[src/rtl/counter_mod_k_measure.sv]
// counter_mod_k_measure: period meter that recovers the modulus k of a strobe
// stream by counting clock cycles between consecutive strobes.
// Optional build macro: COUNTER_MOD_K_MEASURE_STABLE_EN. When it is defined,
// a period is published only after two consecutive equal measurements.
// Without the macro, every completed measurement is published immediately.
module counter_mod_k_measure #(
  parameter int N = 8
) (
  input  logic         i_clk,
  input  logic         i_reset_n,
  input  logic         i_clear,
  input  logic         i_strobe,
  output logic [N-1:0] o_k,
  output logic         o_valid,
  output logic         o_update,
  output logic         o_overflow
);

  typedef enum logic [1:0] {
    S_IDLE,
    S_RUN,
    S_OVF
  } state_e;

  localparam logic [N-1:0] CNT_MAX = '1;
  localparam logic [N-1:0] CNT_ONE = N'(1);

  state_e       state_q;
  logic [N-1:0] cnt_q;

`ifdef COUNTER_MOD_K_MEASURE_STABLE_EN
  logic [N-1:0] last_q;
  logic         have_last_q;
`endif

  // Measurement FSM with registered outputs; clear overrides everything else.
  always_ff @(posedge i_clk or negedge i_reset_n) begin
    if (!i_reset_n) begin
      state_q     <= S_IDLE;
      cnt_q       <= '0;
      o_k         <= '0;
      o_valid     <= 1'b0;
      o_update    <= 1'b0;
      o_overflow  <= 1'b0;
`ifdef COUNTER_MOD_K_MEASURE_STABLE_EN
      last_q      <= '0;
      have_last_q <= 1'b0;
`endif
    end else begin
      o_update <= 1'b0;
      if (i_clear) begin
        state_q     <= S_IDLE;
        cnt_q       <= '0;
        o_k         <= '0;
        o_valid     <= 1'b0;
        o_overflow  <= 1'b0;
`ifdef COUNTER_MOD_K_MEASURE_STABLE_EN
        last_q      <= '0;
        have_last_q <= 1'b0;
`endif
      end else begin
        case (state_q)
          S_IDLE: begin
            // First strobe only starts timing; outputs are untouched.
            if (i_strobe) begin
              cnt_q   <= CNT_ONE;
              state_q <= S_RUN;
            end
          end

          S_RUN: begin
            if (i_strobe) begin
              // cnt_q holds the completed period at this edge.
`ifdef COUNTER_MOD_K_MEASURE_STABLE_EN
              if (have_last_q && (cnt_q == last_q)) begin
                o_k        <= cnt_q;
                o_valid    <= 1'b1;
                o_update   <= 1'b1;
                o_overflow <= 1'b0;
              end else begin
                o_valid     <= 1'b0;
                last_q      <= cnt_q;
                have_last_q <= 1'b1;
              end
`else
              o_k        <= cnt_q;
              o_valid    <= 1'b1;
              o_update   <= 1'b1;
              o_overflow <= 1'b0;
`endif
              cnt_q <= CNT_ONE;
            end else if (cnt_q == CNT_MAX) begin
              // Saturate instead of wrapping; o_k keeps its stale value.
              state_q    <= S_OVF;
              o_overflow <= 1'b1;
              o_valid    <= 1'b0;
`ifdef COUNTER_MOD_K_MEASURE_STABLE_EN
              have_last_q <= 1'b0;
`endif
            end else begin
              cnt_q <= cnt_q + CNT_ONE;
            end
          end

          S_OVF: begin
            // Counter frozen; the next strobe only opens a new measurement.
            if (i_strobe) begin
              cnt_q   <= CNT_ONE;
              state_q <= S_RUN;
            end
          end

          default: begin
            state_q <= S_IDLE;
            cnt_q   <= '0;
          end
        endcase
      end
    end
  end

endmodule

[config.mk]
export PLATFORM = asap7
export DESIGN_NAME = counter_mod_k_measure
export DESIGN_NICKNAME = d
export VERILOG_FILES = /design/src/rtl/counter_mod_k_measure.sv
export SDC_FILE = /design/constraint.sdc
export NUM_CORES = 1
export LEC_CHECK = 0
export BUFFER_PORTS_ARGS = -buffer_cell BUFx4_ASAP7_75t_R
export CAP_MARGIN = 20
export CORE_MARGIN = 2
export CORE_UTILIZATION = 50
export CORNER = BC
export DETAILED_ROUTE_END_ITERATION = 7
export GPL_TIMING_DRIVEN = 0
export HOLD_SLACK_MARGIN = 6.0
export PLACE_DENSITY_LB_ADDON = 0.15
export SLEW_MARGIN = 20
export SYNTH_ARGS = -nofsm -noshare
export SYNTH_HDL_FRONTEND = slang
export SYNTH_SLANG_ARGS = --single-unit
[constraint.sdc]
# times in ps, capacitances in fF
create_clock -name i_clk -period 302 [get_ports i_clk]
set_clock_uncertainty 5 [all_clocks]
set_input_delay 15.1 -clock i_clk [delete_from_list [all_inputs] [get_ports i_clk]]
set_output_delay 15.1 -clock i_clk [all_outputs]
set_load 0.5 [all_outputs]
==> results of run 1 <==
[final cells by class]
type                    count  area, um^2  area share, %
well taps                  40        1.17           5.90
repair buffers             20        1.87           9.45
multi-input cells          59        6.17           31.2
flip-flops and latches     21        7.96           40.3
clock buffers               4       0.292           1.48
plain buffers               3       0.292           1.48
inverters                  25        1.09           5.54
tie cells                  21       0.919           4.65
[logic make-up after synthesis]
logic type | after synthesis | share of synthesized area, %
buffers and inverters | 28 | 8.90
AND/OR/NAND/NOR | 29 | 17.2
flip-flops | 21 | 51.2
AO/OA/AOI/OAI | 30 | 22.4
other | 1 | 0.281
[placed cells by master (no fill, tap or decap)]
cell type,instances
INVx1,25
DFFASRHQNx1,21
TIEHIx1,21
BUFx4,14
BUFx2,12
AO21x1,10
OAI22x1,8
AND3x1,6
NOR2x1,4
OR2x2,4
OR3x1,4
NAND2x1,3
OA211x2,3
OA21x2,3
OR4x2,2
OR4x1,2
OAI21x1,2
AND4x1,2
BUFx6f,1
OR5x1,1
AND2x2,1
AO32x1,1
AOI21x1,1
AOI211x1,1
AOI22x1,1
[power groups by stage]
stage          clock (mW)  combinational (mW)  sequential, mW
2_1_floorplan           0              0.0166          0.0645
3_3_place_gp            0              0.0229          0.0646
3_5_place_dp            0              0.0230          0.0647
4_1_cts            0.0494              0.0245          0.0626
5_1_grt            0.0524              0.0259          0.0627
6_report           0.0487              0.0246          0.0626
[final timing paths]
check	end	slack, ps	cells past startpoint
min reg2reg	o_k[3]	34	1
max reg2reg	state_q[1]	112	5
min	o_k[4]	8	3
max in group asynchronous	cnt_q[0]	268	3
min in group i_clk	state_q[1]	10	4
max	state_q[1]	112	5
[worst max-delay path: cells and delay by family (launching register included)]
kind	cells	cell delay, ps
DFF	1	59
buffers and inverters	1	14
and+or+nand+nor	3	88
AOI/OAI and AO/OA	1	11
[state kept, by name (all words and copies together), names as in the netlist]
register,count
o_overflow,1
o_valid,1
o_update,1
o_k,8
state_q,2
cnt_q,8
[per-layer routing]
layer  GRT usage [%]  wire length, um  vias to the layer above
M7                 0                0                        -
M6                 0                0                        0
M5              1.46               12                        0
M4              1.22               25                       14
M3              7.44              132                       83
M2              8.96              103                      621
M1                 -                -                      434
[through the flow]
step,hold slack [ps],cells,power (mW),setup slack (ps)
after floorplan,-6.80,129,0.0811,132
after global placement,19.5,183,0.0875,124
after detailed placement,19.4,183,0.0877,124
after CTS,8.62,193,0.137,114
after global routing,8.28,193,0.141,107
final,8.05,193,0.136,112
==> results.py, run 1 <==
metrics = {
    "logic_synthesis": {
        "yosysUniqueCellTypes": 24,
        "synth_commonest_cells": "INVx1 (25), DFFASRHQNx1 (21), AO21x1 (10)",
        "synthesis.area_um2": 15.6,
        "ys.flop_type": "DFFASRHQNx1",
        "synth_most_common_cell": "INVx1",
        "synth-seq-cells": 21,
        "yosysTopAreaCell": "DFFASRHQNx1",
        "ys_warn_count": 1,
        "yosys.area.top_type_share_pct": 51.2,
        "ys_seq_area_share_pct": 51.2,
        "synth_async_sr_flop_share_pct": 100,
        "synthCells": 109,
        "synthTopCellsByArea": "DFFASRHQNx1 (51%), OAI22x1 (7.5%), INVx1 (7.0%), AO21x1 (5.6%), AND3x1 (3.4%)",
        "avgSynthCellArea_um2": 0.143,
    },
    "worst_setup_path": {
        "path_class": "flop to flop",
        "crit_slowest_cell": "DFFASRHQNx1",
        "path_cells": "OR4x2, OR2x2, OR2x2, AOI211x1, BUFx2",
        "cp.required_ps": 319,
        "r2r_start": "cnt_q[1]",
        "startpoint": "cnt_q[1]",
        "cpMostUsedCell": "OR2x2",
        "slowest_delay_ps": 59,
        "cp.arrival_ps": 208,
        "startpoint_type": "flop",
        "setup.worst_path.end_class": "flop",
        "worstPathMaxFanout": 6,
    },
    "clocking": {
        "clk_pin_slew_worst_paths_ps": 25,
        "cts_buffers": 3,
        "ctsRootBufferMaster": "BUFx2",
        "clockBufferDepth": 2,
        "clk_latency_ps": 34,
        "cts.sinks": 21,
        "htreeDepth": 1,
        "cts_resized": 0,
        "cts_setup_buffers": 0,
        "hold_buffers": 6,
        "cts_tree": "built",
    },
    "global_routing": {
        "grt_use_total_pct": 3.90,
        "grt_pass1_vias": 1057,
        "grt_pass1_wl_um": 473,
        "overflow": 0,
        "grt_max_degree": 22,
    },
    "place": {
        "place_area_um2": 19.0,
        "place_congestion": 0.492,
        "port_buffers": 14,
        "hpwl_um": 207,
    },
    "sta": {
        "drv_slew": 0,
        "worstMarginPinSlew_ps": 86.4,
        "period_minus_slack_ps": 190,
        "fin_crit_sh_pct": 63.1,
        "setup_viol": 0,
        "relSlewSlack_pct": 73.0,
        "fmax_mhz": 5250,
        "hold_violations": 0,
        "finalSetupTns_ps": 0,
        "rsz0062_at_grt": "no",
    },
    "cells_and_area": {
        "nets": 158,
        "finalInstanceArea_um2": 19.8,
        "n_antenna_cell": 0,
        "syn_to_final_growth_pct": 27.0,
        "final_layout_size_suffix_gt1_share_pct": 26.1,
        "fillCellCount": 158,
        "final_util_pct": 66.4,
    },
    "die": {
        "initial_core_util_pct": 52.3,
        "core_area_um2": 29.7,
        "num_rows": 20,
        "dieArea_um2": 91.7,
        "dieWidth_um": 9.58,
        "io_pins": 15,
        "die_h_um": 9.58,
    },
    "pwr": {
        "ir_drop_mv": 3.39,
        "p_per_area_mw_per_mm2": 6880,
        "cellLeakagePower_nw": 8.73,
        "p_comb_share_pct": 18.1,
        "p_int_uw": 88.9,
        "switching_share_pct": 34.5,
        "netSwitchingPower_uw": 46.9,
        "p_clk_share_pct": 35.8,
        "pwr-share-seq_pct": 46.1,
    },
    "detailed_routing": {
        "via_count": 1152,
        "viasPerCell": 5.97,
        "drc": 0,
        "detail_route.iter0.violations": 71,
        "finalWirelength_um": 273,
        "firstDrtPassIters": 2,
        "avgRoutedWirePerCell_um": 1.41,
        "drtAntennaViolNets": 0,
    },
    "status": {
        "outcome": "finished clean",
    },
    "run": {
        "drv_cap": 0,
    },
    "min_path": {
        "min_path_type": "primary input to async pin",
    },
}
No activity file was read; power rests on OpenSTA's default activity.
==> run 2, diff against run 1 <==
Clock period 302 ps to 160 ps, I/O delays scaled along.
==> run 2 against run 1 <==
The flow now finishes with violations (negative setup slack). Core utilization rose by 4.8 points. Cell area up 7.2%. Combinational power rose by 110%. Critical path type unchanged. Critical endpoint is now cnt_q[0].
==> results.py, run 2 (synthesis results as in run 1) <==
metrics = {
    "status": {
        "outcome": "finished, violations left",
        "violations": "negative setup slack",
    },
    "clocking": {
        "cts_tree": "built",
        "cts.sinks": 21,
        "clockBufferDepth": 2,
        "clk_pin_slew_worst_paths_ps": 25,
        "ctsRootBufferMaster": "BUFx2",
        "clk_latency_ps": 34,
        "htreeDepth": 1,
        "cts_buffers": 3,
    },
    "worst_setup_path": {
        "path_cells": "OR4x2, BUFx6f, OAI21x1, AO21x1, OA211x2",
        "startpoint_type": "flop",
        "critical_path.n_buffers_inverters": 1,
        "path_class": "flop to flop",
        "cp.required_ps": 179,
        "cpLargestDelayFamily": "flip-flops",
        "setup.worst_path.end_class": "flop",
        "cp.arrival_ps": 184,
        "slowest_delay_ps": 53,
        "worstPathMaxFanout": 4,
        "crit_slowest_cell": "DFFASRHQNx1",
    },
    "sta": {
        "finalSetupTns_ps": -13.2,
        "fin_crit_sh_pct": 103,
        "setup_ws_ps": -5.01,
        "drv_slew": 0,
        "relSlewSlack_pct": 78.9,
        "setup_viol": 4,
        "fmax_mhz": 6060,
        "rsz0062_at_grt": "yes",
        "hold_violations": 0,
        "period_minus_slack_ps": 165,
        "worstMarginPinSlew_ps": 67.6,
    },
    "place": {
        "hpwl_um": 203,
        "port_buffers": 14,
        "numPlacedInstances": 183,
        "place_congestion": 0.491,
    },
    "min_path": {
        "min_path_type": "primary input to async pin",
    },
    "die": {
        "die_h_um": 9.58,
        "dieArea_um2": 91.7,
        "initial_core_util_pct": 52.3,
        "dieWidth_um": 9.58,
        "io_pins": 15,
        "core_area_um2": 29.7,
        "num_rows": 20,
    },
    "global_routing": {
        "grt_max_degree": 22,
        "grt_pass1_wl_um": 506,
        "overflow": 0,
        "grt_use_total_pct": 4.24,
        "grt_pass1_vias": 1075,
    },
    "cells_and_area": {
        "area.sequential_um2": 7.96,
        "multi_input_area_um2": 6.23,
        "n_antenna_cell": 0,
        "final_layout_size_suffix_gt1_share_pct": 33.9,
        "syn_to_final_growth_pct": 36.2,
        "final_common_cell": "INVx1",
        "nets": 173,
        "fillCellCount": 152,
        "reg_top3": "cnt_q (8), o_k (8), state_q (2)",
        "final_cells": 208,
        "final_cell_mix": "INVx1 (24), DFFASRHQNx1 (21), TIEHIx1 (21)",
    },
    "detailed_routing": {
        "drc": 0,
        "avgRoutedWirePerCell_um": 1.45,
        "viasPerCell": 5.67,
        "detail_route.iter0.violations": 51,
        "via_count": 1180,
        "firstDrtPassIters": 2,
        "finalWirelength_um": 302,
        "drtAntennaViolNets": 0,
    },
    "pwr": {
        "cellLeakagePower_nw": 11.0,
        "ir_drop_mv": 8.20,
        "p_per_area_mw_per_mm2": 12300,
    },
    "run": {
        "drv_cap": 0,
    },
}
-- run 2: changes by cell type in the layout (fill, tap and decap cells not counted) --
cell | before | now
BUFx2 | 12 | 13
BUFx3 | 0 | 13
BUFx6f | 1 | 2
INVx1 | 25 | 24
INVx2 | 0 | 1
NAND2x1 | 3 | 2
NAND2x2 | 0 | 1
-- run 2: power breakdown --
group | total [mW] | internal [mW] | switching (mW)
Combinational | 0.0505 | 0.0208 | 0.0297
Clock | 0.0922 | 0.0335 | 0.0586
Sequential | 0.118 | 0.116 | 0.00241
Total | 0.261 | 0.170 | 0.0907
-- run 2: path summary, 6_finish.rpt --
check	startpoint	end	slack [ps]	depth (start not counted)
max	cnt_q[2]	cnt_q[0]	-5	5
min	i_reset_n	o_k[3]	12	4
max reg2reg	cnt_q[2]	cnt_q[0]	-5	5
min reg2reg	o_k[7]	o_k[7]	34	1
max in group asynchronous	i_reset_n	state_q[0]	121	4
min in group i_clk	i_strobe	state_q[1]	14	5
-- run 2: metal layers --
| metal | vias up | global-route usage [%] | wire length (um) |
|---|---|---|---|
| M5 | 0 | 1.41 | 11 |
| M6 | 0 | 0 | 0 |
| M4 | 12 | 1.31 | 30 |
| M1 | 464 | - | - |
| M7 | - | 0 | 0 |
| M2 | 636 | 9.87 | 114 |
| M3 | 68 | 8.12 | 146 |
-- run 2: per-stage QoR --
| stage | power (mW) | hold WS (ps) | setup WS (ps) | area, um^2 | utilization [%] |
|---|---|---|---|---|---|
| 5_1_grt | 0.270 | 12.5 | -8.85 | 21.2 | 71.2 |
| 6_report | 0.261 | 11.8 | -5.01 | 21.2 | 71.2 |
| 2_1_floorplan | 0.153 | -13.9 | -7.21 | 16.5 | - |
| 4_1_cts | 0.263 | 12.8 | -7.06 | 21.2 | 71.2 |
| 3_5_place_dp | 0.166 | 12.5 | -14.7 | 19.1 | 64.1 |
| 3_3_place_gp | 0.166 | 12.3 | -14.3 | 19.1 | 64.1 |
-- run 2: worst min-delay path, cell delays in order --
cell and delay, ps:
BUFx2 10, BUFx2 11, BUFx4 16, BUFx2 34
-- run 2: area by class of cell --
type	instances	area share, %
Tap cell	40	5.51
Timing Repair Buffer	37	15.9
Inverter	25	5.23
Buffer	1	0.688
Sequential cell	21	37.6
Multi-Input combinational cell	59	29.4
Clock buffer	4	1.38
Tie cell	21	4.34
-- run 2: repair_timing --
item | 4_1_cts | 5_1_grt
setup buffers | 12 | 2
gates resized for setup | 1 | 1
hold buffers | 9 | 0
endpoints found under the setup margin | 21 | 19
endpoints found under the hold margin | 23 | 0
pin swaps | 6 | 6
